`src/rtl/tsm_sbox_sequencer_pkg.sv`:
```
// Shared definitions for the time-shared two-share PRINCE S-box sequencer.
// Holds the FSM state encoding, the share and randomness widths, and the
// field offsets inside the PRNG word (rnd_data).
package tsm_sbox_pkg;

    localparam int NIB_W        = 4;
    localparam int RAND_W       = 14;
    localparam int COMP_W       = 4;
    localparam int RND_W        = RAND_W + COMP_W;
    localparam int RND_BIT_LSB  = 4;
    localparam int RND_COMP_LSB = 0;

    typedef enum logic [2:0] {
        IDLE   = 3'd0,
        FETCH0 = 3'd1,
        PH0    = 3'd2,
        FETCH1 = 3'd3,
        PH1    = 3'd4,
        COMB   = 3'd5,
        OUT    = 3'd6
    } state_e;

endpackage

```
`src/rtl/tsm_sbox_sequencer_if.sv`:
```
// Handshake bundle for the S-box sequencer: input shares, PRNG word and
// result handshake.
//   master : upstream/PRNG/downstream side (drives valids, data, out_ready)
//   slave  : the sequencer (drives in_ready, rnd_ready, out_valid)
interface tsm_sbox_sequencer_if;
    import tsm_sbox_pkg::*;

    logic             in_valid;
    logic             in_ready;
    logic [NIB_W-1:0] in_share1;
    logic [NIB_W-1:0] in_share2;

    logic             rnd_valid;
    logic             rnd_ready;
    logic [RND_W-1:0] rnd_data;

    logic             out_valid;
    logic             out_ready;

    modport master (
        output in_valid, in_share1, in_share2, rnd_valid, rnd_data, out_ready,
        input  in_ready, rnd_ready, out_valid
    );

    modport slave (
        input  in_valid, in_share1, in_share2, rnd_valid, rnd_data, out_ready,
        output in_ready, rnd_ready, out_valid
    );

endinterface

```
`src/rtl/tsm_sbox_sequencer_phase_mux.sv`:
```
// Zero-forcing share/randomness mux feeding the shared cross-product datapath.
// Ports:
//   sel_ph0_i / sel_ph1_i : phase selects (never both high)
//   sh1_i / sh2_i         : registered shares
//   rnd_i                 : registered PRNG word
//   sb_share_o, sb_rand_bit_o, sb_rand_comp_o : gated datapath inputs
// Written as AND-OR gating rather than a priority mux so that outside a phase
// every output bit is a constant 0 and the two shares never meet on one net.
module tsm_phase_mux
    import tsm_sbox_pkg::*;
(
    input  logic              sel_ph0_i,
    input  logic              sel_ph1_i,
    input  logic [NIB_W-1:0]  sh1_i,
    input  logic [NIB_W-1:0]  sh2_i,
    input  logic [RND_W-1:0]  rnd_i,
    output logic [NIB_W-1:0]  sb_share_o,
    output logic [RAND_W-1:0] sb_rand_bit_o,
    output logic [COMP_W-1:0] sb_rand_comp_o
);

    logic [RND_W-1:0] rnd_gated;

    assign sb_share_o     = ({NIB_W{sel_ph0_i}} & sh1_i) | ({NIB_W{sel_ph1_i}} & sh2_i);
    assign rnd_gated      = {RND_W{sel_ph0_i | sel_ph1_i}} & rnd_i;
    assign sb_rand_bit_o  = rnd_gated[RND_BIT_LSB +: RAND_W];
    assign sb_rand_comp_o = rnd_gated[RND_COMP_LSB +: COMP_W];

endmodule

```
`src/rtl/tsm_sbox_sequencer.sv`:
```
// Control/sequencing for the time-shared two-share PRINCE S-box.
// Accepts one masked nibble per handshake, presents share 1 then share 2 to
// the datapath with a fresh PRNG word per phase, triggers recombination and
// hands the result off through out_valid/out_ready.
// Ports:
//   clk, rst_n (sync, active-low), flush (sync abort)
//   bus       : in/rnd/out handshakes (slave modport)
//   sb_*      : share and randomness presented to the datapath
//   cap0_en, cap1_en, comb_en : datapath capture/recombine strobes
//   busy      : state != IDLE
//   op_cnt    : completed operations, wraps at 2^16
//
// state  | meaning
// -------+-----------------------------------------------
// IDLE   | waiting for input shares
// FETCH0 | waiting for PRNG word for phase 0
// PH0    | share 1 on datapath, cap0_en
// FETCH1 | waiting for PRNG word for phase 1
// PH1    | share 2 on datapath, cap1_en
// COMB   | recombination, comb_en
// OUT    | result valid, waiting for out_ready
module tsm_sbox_sequencer
    import tsm_sbox_pkg::*;
(
    input  logic                 clk,
    input  logic                 rst_n,
    input  logic                 flush,
    tsm_sbox_sequencer_if.slave  bus,
    output logic [NIB_W-1:0]     sb_share,
    output logic [RAND_W-1:0]    sb_rand_bit,
    output logic [COMP_W-1:0]    sb_rand_comp,
    output logic                 cap0_en,
    output logic                 cap1_en,
    output logic                 comb_en,
    output logic                 busy,
    output logic [15:0]          op_cnt
);

    state_e           state_q;
    logic [NIB_W-1:0] sh1_q;
    logic [NIB_W-1:0] sh2_q;
    logic [RND_W-1:0] rnd_q;
    logic [15:0]      op_cnt_q;
    logic [15:0]      op_cnt_d;

    logic out_hs;
    logic accept;

    assign out_hs       = (state_q == OUT) & bus.out_ready;
    // OUT with out_ready counts as free so back-to-back ops have no bubble.
    assign bus.in_ready = ~flush & ((state_q == IDLE) | out_hs);
    assign accept       = bus.in_valid & bus.in_ready;
    assign op_cnt_d     = op_cnt_q + 16'd1;

    always_ff @(posedge clk) begin
        if (!rst_n) begin
            state_q  <= IDLE;
            sh1_q    <= '0;
            sh2_q    <= '0;
            rnd_q    <= '0;
            op_cnt_q <= '0;
        end else if (flush) begin
            state_q <= IDLE;
            sh1_q   <= '0;
            sh2_q   <= '0;
            rnd_q   <= '0;
        end else begin
            case (state_q)
                IDLE: begin
                    if (accept) begin
                        sh1_q   <= bus.in_share1;
                        sh2_q   <= bus.in_share2;
                        state_q <= FETCH0;
                    end
                end
                FETCH0: begin
                    if (bus.rnd_valid) begin
                        rnd_q   <= bus.rnd_data;
                        state_q <= PH0;
                    end
                end
                PH0:    state_q <= FETCH1;
                FETCH1: begin
                    if (bus.rnd_valid) begin
                        rnd_q   <= bus.rnd_data;
                        state_q <= PH1;
                    end
                end
                PH1:    state_q <= COMB;
                COMB:   state_q <= OUT;
                OUT: begin
                    if (bus.out_ready) begin
                        op_cnt_q <= op_cnt_d;
                        if (accept) begin
                            sh1_q   <= bus.in_share1;
                            sh2_q   <= bus.in_share2;
                            state_q <= FETCH0;
                        end else begin
                            state_q <= IDLE;
                        end
                    end
                end
                default: state_q <= IDLE;
            endcase
        end
    end

    assign bus.rnd_ready = (state_q == FETCH0) | (state_q == FETCH1);
    assign bus.out_valid = (state_q == OUT);
    assign cap0_en       = (state_q == PH0);
    assign cap1_en       = (state_q == PH1);
    assign comb_en       = (state_q == COMB);
    assign busy          = (state_q != IDLE);
    assign op_cnt        = op_cnt_q;

    tsm_phase_mux u_phase_mux (
        .sel_ph0_i      (cap0_en),
        .sel_ph1_i      (cap1_en),
        .sh1_i          (sh1_q),
        .sh2_i          (sh2_q),
        .rnd_i          (rnd_q),
        .sb_share_o     (sb_share),
        .sb_rand_bit_o  (sb_rand_bit),
        .sb_rand_comp_o (sb_rand_comp)
    );

endmodule

```
`src/flat_wrapper.sv`:
```
// flat-port wrapper written by rule: the top's interface ports become plain ports
module tsm_sbox_sequencer_flat import tsm_sbox_pkg::*;
  (clk, rst_n, flush, sb_share, sb_rand_bit, sb_rand_comp, cap0_en, cap1_en, comb_en, busy, op_cnt, bus_in_valid, bus_in_share1, bus_in_share2, bus_rnd_valid, bus_rnd_data, bus_out_ready, bus_in_ready, bus_rnd_ready, bus_out_valid);
  tsm_sbox_sequencer_if bus_i ();
  input  logic clk;
  input  logic rst_n;
  input  logic flush;
  output logic [NIB_W-1:0] sb_share;
  output logic [RAND_W-1:0] sb_rand_bit;
  output logic [COMP_W-1:0] sb_rand_comp;
  output logic cap0_en;
  output logic cap1_en;
  output logic comb_en;
  output logic busy;
  output logic [15:0] op_cnt;
  input wire logic [$bits(bus_i.in_valid)-1:0] bus_in_valid;
  input wire logic [$bits(bus_i.in_share1)-1:0] bus_in_share1;
  input wire logic [$bits(bus_i.in_share2)-1:0] bus_in_share2;
  input wire logic [$bits(bus_i.rnd_valid)-1:0] bus_rnd_valid;
  input wire logic [$bits(bus_i.rnd_data)-1:0] bus_rnd_data;
  input wire logic [$bits(bus_i.out_ready)-1:0] bus_out_ready;
  output wire logic [$bits(bus_i.in_ready)-1:0] bus_in_ready;
  output wire logic [$bits(bus_i.rnd_ready)-1:0] bus_rnd_ready;
  output wire logic [$bits(bus_i.out_valid)-1:0] bus_out_valid;
  assign bus_i.in_valid = bus_in_valid;
  assign bus_i.in_share1 = bus_in_share1;
  assign bus_i.in_share2 = bus_in_share2;
  assign bus_i.rnd_valid = bus_rnd_valid;
  assign bus_i.rnd_data = bus_rnd_data;
  assign bus_i.out_ready = bus_out_ready;
  assign bus_in_ready = bus_i.in_ready;
  assign bus_rnd_ready = bus_i.rnd_ready;
  assign bus_out_valid = bus_i.out_valid;
  tsm_sbox_sequencer u_core (.clk(clk), .rst_n(rst_n), .flush(flush), .bus(bus_i), .sb_share(sb_share), .sb_rand_bit(sb_rand_bit), .sb_rand_comp(sb_rand_comp), .cap0_en(cap0_en), .cap1_en(cap1_en), .comb_en(comb_en), .busy(busy), .op_cnt(op_cnt));
endmodule
```
`config.mk`:
```
export PLATFORM = asap7
export DESIGN_NAME = tsm_sbox_sequencer_flat
export DESIGN_NICKNAME = d
export VERILOG_FILES = /design/src/rtl/tsm_sbox_sequencer_pkg.sv /design/src/rtl/tsm_sbox_sequencer_if.sv /design/src/rtl/tsm_sbox_sequencer_phase_mux.sv /design/src/rtl/tsm_sbox_sequencer.sv /design/src/flat_wrapper.sv
export SDC_FILE = /design/constraint.sdc
export NUM_CORES = 1
export LEC_CHECK = 0
export BUFFER_PORTS_ARGS = -buffer_cell BUFx2_ASAP7_75t_R
export CORE_MARGIN = 1
export CORE_UTILIZATION = 48
export CORNER = WC
export DETAILED_ROUTE_END_ITERATION = 10
export PLACE_DENSITY = 0.78
export SYNTH_ARGS = -nofsm -noshare
export SYNTH_HDL_FRONTEND = slang
export SYNTH_SLANG_ARGS = --single-unit
```
`constraint.sdc`:
```
# times in ps, capacitances in fF
create_clock -name clk -period 440 [get_ports clk]
set_clock_uncertainty 5 [all_clocks]
set_input_delay 88 -clock clk [delete_from_list [all_inputs] [get_ports clk]]
set_output_delay 88 -clock clk [all_outputs]
set_load 1 [all_outputs]
```
; ---- Word-level counts from Yosys, hierarchy flattened
; Cells that the tools add are included.
[totals]
reg_bits = 45
latchBits = 0
ram_bits = 0
mem_bits_ro = 0
input_bits = 32
out_inout_bits = 45
wordCells = 49
n_memories = 0
[classes]
addsub = 1
multipliers = 0
div = 0
magnitude_cmp = 0
n_eq_ne = 10
n_shift = 0
n_mux = 12
bitwise = 12
reduce_logical = 9
[op_table]
columns = operator, count
row1 = $pmux 3 s7, 1
row2 = $and 18x18->18, 1
row3 = $add 16x1->16 const B, 1
row4 = $mux 4, 4
row5 = $pmux 4 s2, 2
row6 = $mux 3, 4
row7 = $eq 3x3->1 const B, 3
row8 = $and 4x4->4, 2
row9 = $eq 3x2->1 const B, 2
row10 = $ne 2x2->1 const B, 3
row11 = $or 4x4->4, 1
row12 = $reduce_and 2->1, 2
row13 = $reduce_and 4->1, 1
row14 = $reduce_or 2->1, 2
row15 = $and 1x1->1, 3
row16 = $eq 3x1->1 const B, 1
row17 = $logic_not 3->1, 1
row18 = $or 1x1->1, 3
row19 = $reduce_and 3->1, 1
row20 = $reduce_bool 3->1, 1
row21 = $ne 2x1->1 const B, 1
row22 = $not 1->1, 2
row23 = $reduce_bool 2->1, 1
row24 = $mux 1, 1

; ---- Logic depth before layout (Yosys ltp)
; Gate-level depths: netlist (run 1).
[depth]
word_depth = 8
depth_mapped = 8
mapped_depth_nobuf = 5

; ---- By module
; Synthesis (run 1) repeated with hierarchy kept, for this count alone.
[hier_totals]
hier_cells = 303
hier_area_um2 = 36.348
[by_module_without_submodules]
columns = mod, instances, cells_per_inst, area_each_um2, seq_area_each_um2
row1 = tsm_sbox_sequencer, 1, 277, 33.403, 13.122
row2 = tsm_phase_mux, 1, 26, 2.945, 0.000

; ---- Least setup slack after synthesis (run 1)
; Ideal clock, no wire load.
[synth_path]
path_type = register -> output
start = register u_core.state_q[0]
end = output port sb_rand_bit[10]
arrival_ps = 400.9
required_time_ps = 347.0
setup_slack_ps = -53.9
path_stages_with_launch = 8
n_path_buf = 3
cell_sequence = DFFHQNx1 INVx2 OR3x1 BUFx2 AND2x2 BUFx2 BUFx2 NOR2x1
[synth_between]
elab_chain_len = 3
elab_cells_between_ends = 4
cone_classes = 2 x eq/ne / 2 x bitwise
[synth_rtl]
columns = element, line_no
row1 = start: declaration, tsm_sbox_sequencer.sv:39  ; state_e state_q;
row2 = start signal: assignment, tsm_sbox_sequencer.sv:57  ; state_q <= IDLE;
row3 = start signal: assignment, tsm_sbox_sequencer.sv:63  ; state_q <= IDLE;
row4 = start signal: assignment, tsm_sbox_sequencer.sv:73  ; state_q <= FETCH0;
row5 = $eq 3x2->1 / $eq 3x3->1 (equally long branches), "tsm_sbox_sequencer.sv:110, tsm_sbox_sequencer.sv:111"
row6 = $or 1x1->1 *, tsm_sbox_sequencer_phase_mux.sv:25  ; assign rnd_gated = {RND_W{sel_ph0_i | sel_ph1_i}} & rnd_i;
row7 = $and 18x18->18 *, tsm_sbox_sequencer_phase_mux.sv:25
row8 = end: declaration, flat_wrapper.sv:9  ; output logic [RAND_W-1:0] sb_rand_bit;
; Mark *: on every way between the ends. The rest lies on a longest branch, timed or not.

; ---- Worst setup path after layout (run 1)
[layout_path]
start = register u_core.state_q[1]
end = output port sb_share[1]
[layout_between]
elab_chain_len = 3
elab_cells_between_ends = 5
cone_classes = 2 x eq/ne / 3 x bitwise
[layout_rtl]
columns = element, line_no
row1 = $eq 3x2->1 / $eq 3x3->1 (equally long branches), "tsm_sbox_sequencer.sv:110, tsm_sbox_sequencer.sv:111"
row2 = $and 4x4->4, tsm_sbox_sequencer_phase_mux.sv:24  ; assign sb_share_o = ({NIB_W{sel_ph0_i}} & sh1_i) | ({NIB_W{sel_ph1_i}} & sh2_i);
row3 = $or 4x4->4 *, tsm_sbox_sequencer_phase_mux.sv:24
row4 = end: declaration, flat_wrapper.sv:8  ; output logic [NIB_W-1:0] sb_share;
; Marks and branches as above.

==> metrics.yaml, run 1 <==
status: "finished, violations left"
violations: "negative setup slack"
routabilityCongestion: 0.498
drive_gt1_share_pct: 51.0
cts_tree: "built"
setup_viol: 37
grt_pass1_vias: 2377
drc: 0
fp.dieW_um: 10.3
synth_ff_type: "DFFHQNx1"
power_leakage_nw: 644
die_area_um2: 106
synth_comb_area_leader: "simple AND/OR/NAND/NOR gates"
drv_slew: 0
clock_path_buffers: 2
die-height_um: 10.3
ys_types: 24
rsz0062_at_grt: "yes"
grt_pass1_wl_mm: 1.03
yosys.area_share.adder_pct: 0
routed_wl_um: 644
synthCells: 270
cts_sinks: 45
arrival_ps: 372
start_kind: "register"
drv_cap: 0
initial_core_util_pct: 49.6
hpwl_um: 437
vias_per_cell: 6.20
synth_compound_area_share_pct: 19.6
worstSetupPathType: "reg2out"
synth-simple-area-share_pct: 25.8
crit_start: "u_core.state_q[1]"
cts_root_buffer: "BUFx2"
min_path_type: "in2reg"
vdd_drop_max_mv: 1.45
num_vias: 2488
clk_latency_ps: 81
cp_max_fo: 5
synth_xor_area_share_pct: 1.45
ios: 77
antenna_cells: 0
overflow: 0
syn_area_um2: 33.2
pwr_density_cell_nw_per_um2: 3780
htreeDepth: 2
min_period_over_period_pct: 106
core_um2: 66.9
syn-num-nets: 302
layout_commonest_cell: "BUFx2"
ys_ff_latch: 45
async_flop_share_pct: 0
first_pass_iters: 2
slew_headroom_pct: 60.2
crit_path_end_kind: "primary output"
dp_slack_ps: -5.93
io_buffers: 76
area_delta_synth_final_pct: 26.2
nNetsFinal: 374
cp_data_required_time_ps: 347
rr_startpoint: "u_core.state_q[1]"
grt_use_total_pct: 7.28
worstMarginPinSlew_ps: 127
cts_hold_buf: 0
rows: 30
seq_area_frac_synth_pct: 39.6
final_cell_mix: "BUFx2 (69), DFFHQNx1 (45), OA211x2 (32), BUFx3 (32), NAND2x1 (29)"
period_minus_slack_ps: 465
ant_nets: 0
min_from: "bus_in_share1[0]"
ys_warn_count: 1
whs_ps: 42.9
clk_pin_slew_worst_paths_ps: 58
synth.avg_cell_area_um2: 0.123
clock.fmax_mhz: 2150
cts_made_buffers: 5
hold_viol_final: 0
drt_iter0_drc: 77
setup_ws_ps: -25.2
grt_start_max_net_pins: 37
routedWlPerCell_um: 1.61
## worst max-delay path, stage by stage, from the launching register on
cell	delay [ps]
DFFHQNx1	99
INVx1	23
OR3x2	74
BUFx6f	41
OAI22x1	23
BUFx3	32
## cell type report
| cell class | count | area [um2] |
|---|---|---|
| Timing Repair Buffer | 107 | 9.01 |
| Tap cell | 60 | 1.75 |
| Clock buffer | 6 | 0.569 |
| Multi-Input combinational cell | 158 | 16.3 |
| Inverter | 25 | 1.15 |
| Fill cell | 347 | 25.0 |
| Sequential cell | 45 | 13.1 |
## cell families after synthesis
family                 after synthesis
AO/OA/AOI/OAI                       56
XOR/XNOR                             3
buffers and inverters               70
flip-flops                          45
AND/OR/NAND/NOR                     96
## power breakdown
part	internal [mW]	switching, mW	total (mW)	leakage (nW)
combinational	0.00820	0.00729	0.0160	521
sequential	0.0965	0.00109	0.0977	114
clock	0.0166	0.0280	0.0446	8.96
## worst paths after layout
check | endpoint | cells past startpoint | slack, ps
worst min-delay path | u_core.sh1_q[0] | 2 | 43
worst min register to register | u_core.op_cnt[14] | 1 | 77
worst max-delay path | sb_share[1] | 5 | -25
worst max register to register | u_core.op_cnt[6] | 7 | -23
## synthesized netlist by cell type (4+ instances only)
cell type  count  share of area (%)
AND3x1         9                2.4
OA211x2       32                 11
OAI22x1        4                1.8
AND2x2        13                3.4
INVx1         24                3.2
NOR2x1        22                5.8
DFFHQNx1      45                 40
AO21x1         7                1.8
BUFx2         41                9.0
OR3x1         11                2.9
NAND2x1       30                7.9
OR4x1          5                1.5
OAI21x1        7                2.5
## metal layers
| layer | part of all wire [%] | track usage, % | wire length (um) | vias up |
|---|---|---|---|---|
| M2 | 40 | 15.9 | 260 | 1280 |
| M7 | 0 | 0 | 0 | - |
| M1 | - | - | - | 1020 |
| M5 | 5.7 | 3.27 | 37 | 0 |
| M4 | 8.5 | 2.88 | 55 | 42 |
| M3 | 45 | 13.6 | 290 | 146 |
| M6 | 0 | 0 | 0 | 0 |
## registers in the layout, indices dropped and copies added (netlist names)
name,cells
u_core.sh1_q,4
u_core.sh2_q,4
u_core.rnd_q,18
u_core.state_q,3
u_core.op_cnt,16
## stage by stage
step                cell area (um2)  util (%)  total power, mW  cells  TNS [ps]
floorplan                      33.4         -            0.113    270     -42.6
global placement               38.7      57.8            0.117    381     -5.42
detailed placement             38.7      57.8            0.117    381     -11.4
CTS                            41.2      61.6            0.159    397      -604
global route                   41.9      62.6            0.163    401     -1063
finish                         41.9      62.6            0.158    401      -573
## repair_timing
action	in CTS	in global routing
endpoints found under the setup margin	26	41
gates cloned	3	1
setup buffers	8	3
pin swaps	15	11
resized for setup	51	13
(Power assumes the default switching activity.)
==> run 2: changes to the inputs <==
--- a/config.mk
+++ b/config.mk
@@ -6,11 +6,14 @@
 export NUM_CORES = 1
 export LEC_CHECK = 0
 export BUFFER_PORTS_ARGS = -buffer_cell BUFx2_ASAP7_75t_R
+export CELL_PAD_IN_SITES_DETAIL_PLACEMENT = 1
+export CELL_PAD_IN_SITES_GLOBAL_PLACEMENT = 1
 export CORE_MARGIN = 1
-export CORE_UTILIZATION = 48
+export CORE_UTILIZATION = 36
 export CORNER = WC
 export DETAILED_ROUTE_END_ITERATION = 10
-export PLACE_DENSITY = 0.78
+export GPL_TIMING_DRIVEN = 0
+export PLACE_DENSITY_LB_ADDON = 0.1
 export SYNTH_ARGS = -nofsm -noshare
 export SYNTH_HDL_FRONTEND = slang
 export SYNTH_SLANG_ARGS = --single-unit
==> run 2 against run 1 <==
The run still ends with negative setup slack unresolved. Design area up 9.4%. Non-clock buffer count up 35. Sequential cell count unchanged. Critical path depth up 2. Wire length up 12%. First-iteration DRC count down 32%. Sequential share of layout area down 2.7 points. Utilization down 12 points.
==> metrics.yaml, run 2 (synthesized netlist as in run 1, its figures left out) <==
drv_cap: 0
cts_sinks: 45
grt_use_total_pct: 6.64
worstMarginPinSlew_ps: 83.9
grtUsagem3_pct: 12.1
cp_max_fo: 5
area_delta_synth_final_pct: 38.1
clock.fmax_mhz: 1960
cts_root_buffer: "BUFx2"
busiest_layer: "M2"
largest_reg_flops: 18
stdcell_count: 445
cts_made_buffers: 5
die-height_um: 11.6
start_kind: "register"
io_buffers: 76
grt_use_m4_pct: 2.54
r2r_cells: 9
routedWlPerCell_um: 1.63
power_leakage_nw: 728
num_vias: 2609
cts_tree: "built"
min_path_cells: 3
setup_ws_ps: -69.2
ant_nets: 0
fp.dieW_um: 11.6
overflow: 0
hpwl_um: 516
rsz0062_at_grt: "yes"
grt_pass1_vias: 2506
cts_hold_buf: 0
initial_core_util_pct: 36.7
cp_data_required_time_ps: 347
min_path_type: "in2reg"
htreeDepth: 2
pwr_density_cell_nw_per_um2: 3550
rows: 35
violations: "negative setup slack"
grt_start_max_net_pins: 14
final_cell_mix: "BUFx2 (106), DFFHQNx1 (45), OA211x2 (32), NAND2x1 (29), BUFx3 (28)"
layout_commonest_cell: "BUFx2"
crit_start: "u_core.state_q[2]"
drv_slew: 0
clock_path_buffers: 2
first_pass_iters: 3
min_period_over_period_pct: 116
hold_viol_final: 0
tns_ps: -2173
grt_use_m2_pct: 15.9
routabilityCongestion: 0.509
vias_per_cell: 5.86
slew_headroom_pct: 73.8
arrival_ps: 416
final_core_util_pct: 50.7
max_flop_register: "u_core.rnd_q"
status: "finished, violations left"
drc: 0
die_area_um2: 135
nNetsFinal: 406
grt_pass1_wl_mm: 1.18
setup_viol: 41
worstSetupPathType: "reg2out"
crit_path_end_kind: "primary output"
clk_latency_ps: 83
clk_pin_slew_worst_paths_ps: 61
routed_wl_um: 724
dp_cells: 416
antenna_cells: 0
period_minus_slack_ps: 509
rr_startpoint: "u_core.state_q[2]"
drive_gt1_share_pct: 58.4
drt_iter0_drc: 52
vdd_drop_max_mv: 1.24
ios: 77
core_um2: 90.3
min_from: "bus_rnd_valid"
-- run 2: cell count changes in the layout (fill, tap and decap cells not counted), moves of 3 or more --
cell     change
BUFx2       +37
BUFx12f      +5
BUFx3        -4
NOR2x2      +12
NOR2x1      -12
AND2x4       -3
-- run 2: cell type report --
cell class              instances  area [um2]
fillers                       645        44.5
multi-input cells             155        16.5
flip-flops and latches         45        13.1
repair buffers                 99        8.65
plain buffers                  43        3.69
well taps                      70        2.04
inverters                      25        1.17
clock buffers                   7       0.554
clock inverters                 1      0.0729
-- run 2: power by group --
| group | switching [mW] | leakage (nW) | internal, mW |
|---|---|---|---|
| Combinational | 0.00819 | 605 | 0.0102 |
| Sequential | 0.00127 | 114 | 0.0965 |
| Clock | 0.0306 | 8.60 | 0.0149 |
-- run 2: path summary, 6_finish.rpt --
| kind | endpoint | slack, ps |
|---|---|---|
| max | sb_rand_bit[11] | -69 |
| min | u_core.state_q[2] | 58 |
| max reg2reg | u_core.op_cnt[14] | -53 |
| min reg2reg | u_core.op_cnt[14] | 77 |
-- run 2: layer usage --
| metal | wire length (um) | vias up | part of all wire [%] |
|---|---|---|---|
| M7 | 0 | - | 0 |
| M6 | 0 | 0 | 0 |
| M5 | 30 | 0 | 4.1 |
| M4 | 63 | 40 | 8.7 |
| M3 | 317 | 129 | 44 |
| M2 | 313 | 1357 | 43 |
| M1 | - | 1083 | - |
-- run 2: what timing repair did --
item | 4_1_cts | 5_1_grt
gates resized for setup | 43 | 31
setup buffers | 13 | 9
endpoints found under the setup margin | 48 | 54
pin swaps | 11 | 10
gates cloned | 1 | 1
-- run 2: through the flow --
| step | worst slack (ps) | hold slack, ps | instance area, um2 | total power [mW] |
|---|---|---|---|---|
| floorplan | -15.9 | 74.5 | 33.4 | 0.113 |
| global placement | -52.1 | 80.0 | 41.0 | 0.119 |
| detailed placement | -49.3 | 78.8 | 41.0 | 0.119 |
| CTS | -71.1 | 55.1 | 44.1 | 0.163 |
| global route | -86.1 | 51.4 | 45.8 | 0.167 |
| finish | -69.2 | 57.5 | 45.8 | 0.162 |
-- run 2: critical path, stage by stage, from the launching register on --
cell and delay [ps]:
DFFHQNx1 92, BUFx6f 37, BUFx12f 25, OR3x2 55
AND2x6 47, BUFx12f 34, NOR2x2 15, BUFx3 27
==> run 3: changes to the inputs <==
--- a/config.mk
+++ b/config.mk
@@ -9,7 +9,7 @@
 export CELL_PAD_IN_SITES_DETAIL_PLACEMENT = 1
 export CELL_PAD_IN_SITES_GLOBAL_PLACEMENT = 1
 export CORE_MARGIN = 1
-export CORE_UTILIZATION = 36
+export CORE_UTILIZATION = 40
 export CORNER = WC
 export DETAILED_ROUTE_END_ITERATION = 10
 export GPL_TIMING_DRIVEN = 0
==> constraint.sdc (replaced) <==
# times in ps, capacitances in fF
create_clock -name clk -period 510 [get_ports clk]
set_clock_uncertainty 5 [all_clocks]
set_input_delay 102 -clock clk [delete_from_list [all_inputs] [get_ports clk]]
set_output_delay 102 -clock clk [all_outputs]
set_load 1 [all_outputs]
==> run 3 against run 2 <==
Power decreased by 6.3%. Via count fell by 2.5%. Wire length shrank 4.8%. Sequential power down 14%. Critical endpoint is now sb_rand_bit[12]. The flow now finishes without violations. Non-clock buffer count is 12 lower.
==> metrics.yaml, run 3 (synthesized netlist as in run 1, its figures left out) <==
status: "completed"
nNetsFinal: 394
start_kind: "register"
max_flop_register: "u_core.rnd_q"
drv_slew: 0
cp_data_required_time_ps: 403
worstSetupPathType: "reg2out"
rsz0062_at_grt: "yes"
overflow: 0
initial_core_util_pct: 41.0
min_path_cells: 3
hold_viol_final: 0
first_pass_iters: 2
vdd_drop_max_mv: 1.14
vias_per_cell: 5.93
routed_wl_um: 689
period_minus_slack_ps: 500
cts_made_buffers: 5
routabilityCongestion: 0.506
setup_ws_ps: 10.1
grt_use_total_pct: 6.72
drv_cap: 0
die_area_um2: 123
r2r_cells: 6
hpwl_um: 518
regToRegEndpoint: "u_core.op_cnt[14]"
worstHoldEndpoint: "u_core.state_q[2]"
clk_pin_slew_worst_paths_ps: 65
ios: 77
cts_root_buffer: "BUFx2"
grt_start_max_net_pins: 14
rows: 33
clock.fmax_mhz: 2000
clock_path_buffers: 2
htreeDepth: 2
drt_iter0_drc: 100
routedWlPerCell_um: 1.61
area_delta_synth_final_pct: 30.1
crit_path_end_kind: "primary output"
fp.dieW_um: 11.1
whs_ps: 70.0
min_path_type: "in2reg"
arrival_ps: 393
antenna_cells: 0
power_leakage_nw: 663
pwr_density_cell_nw_per_um2: 3530
cts_sinks: 45
cts_hold_buf: 0
die-height_um: 11.1
io_buffers: 76
slew_headroom_pct: 64.5
rr_startpoint: "u_core.state_q[2]"
drc: 0
final_cell_mix: "BUFx2 (113), DFFHQNx1 (45), OA211x2 (32), NAND2x1 (30)"
min_from: "bus_rnd_valid"
power_mw: 0.152
crit_start: "u_core.state_q[1]"
grt_pass1_wl_mm: 1.08
clk_latency_ps: 84
dp_slack_ps: -58.4
num_vias: 2543
core_um2: 80.8
layout_commonest_cell: "BUFx2"
worstMarginPinSlew_ps: 114
grt_pass1_vias: 2507
cp_max_fo: 7
min_period_over_period_pct: 98.0
setup_viol: 0
reg2reg_setup_slack_ps: 39
drive_gt1_share_pct: 53.4
ant_nets: 0
largest_reg_flops: 18
cts_tree: "built"
-- run 3: changes by cell type in the layout (fill, tap and decap cells not counted), sizes merged --
cell,delta
BUF,-11
INV,-1
-- run 3: final cells by class --
cell class                      instances  area [um2]
Tap cell                               66        1.92
Timing Repair Buffer                   88        6.94
Fill cell                             619        37.7
Clock buffer                            8       0.948
Buffer                                 42        3.41
Inverter                               25        1.17
Multi-Input combinational cell        155        15.6
Sequential cell                        45        13.1
-- run 3: power by group --
part,switching [mW],total [mW],internal (mW),leakage (nW)
logic,0.00668,0.0153,0.00804,532
clock network,0.0264,0.0526,0.0262,16.5
registers,0.000962,0.0843,0.0833,114
total,0.0341,0.152,0.118,663
-- run 3: through the flow --
step                TNS [ps]  cells  area, um2  util [%]
finish                     0    429       43.1      53.4
global route           -68.4    429       43.1      53.4
CTS                   -0.444    423       42.2      52.2
detailed placement      -566    412       40.6      50.3
global placement        -570    412       40.6      50.3
floorplan                  0    270       33.2         -
-- run 3: repair_timing --
action,4_1_cts,5_1_grt
gates resized for setup,10,24
cloned,0,1
endpoints found under the hold margin,0,0
setup endpoints to repair,22,21
pin swaps,2,2
setup buffers,5,6
-- run 3: worst max path at each step --
stage                                  to  cells after the start
final                     sb_rand_bit[12]                      7
after global routing      sb_rand_comp[3]                      6
after CTS                  sb_rand_bit[4]                      7
after detailed placement   sb_rand_bit[4]                      8
after global placement     sb_rand_bit[3]                      8
after floorplan           sb_rand_bit[10]                      7
-- run 3: worst max-delay path, cell delays in order, from the launching register on --
cell,delay (ps)
DFFHQNx1,91
BUFx6f,34
INVx4,12
OR3x2,53
AND2x4,41
BUFx6f,34
NOR2x1,15
BUFx3,27
-- run 3: metal layers --
| metal | track usage (%) | routed length (um) | vias up |
|---|---|---|---|
| M1 | - | - | 1059 |
| M2 | 14.9 | 291 | 1338 |
| M3 | 12.7 | 312 | 104 |
| M4 | 2.76 | 51 | 42 |
| M5 | 2.53 | 33 | 0 |
| M6 | 0 | 0 | 0 |
| M7 | 0 | 0 | - |
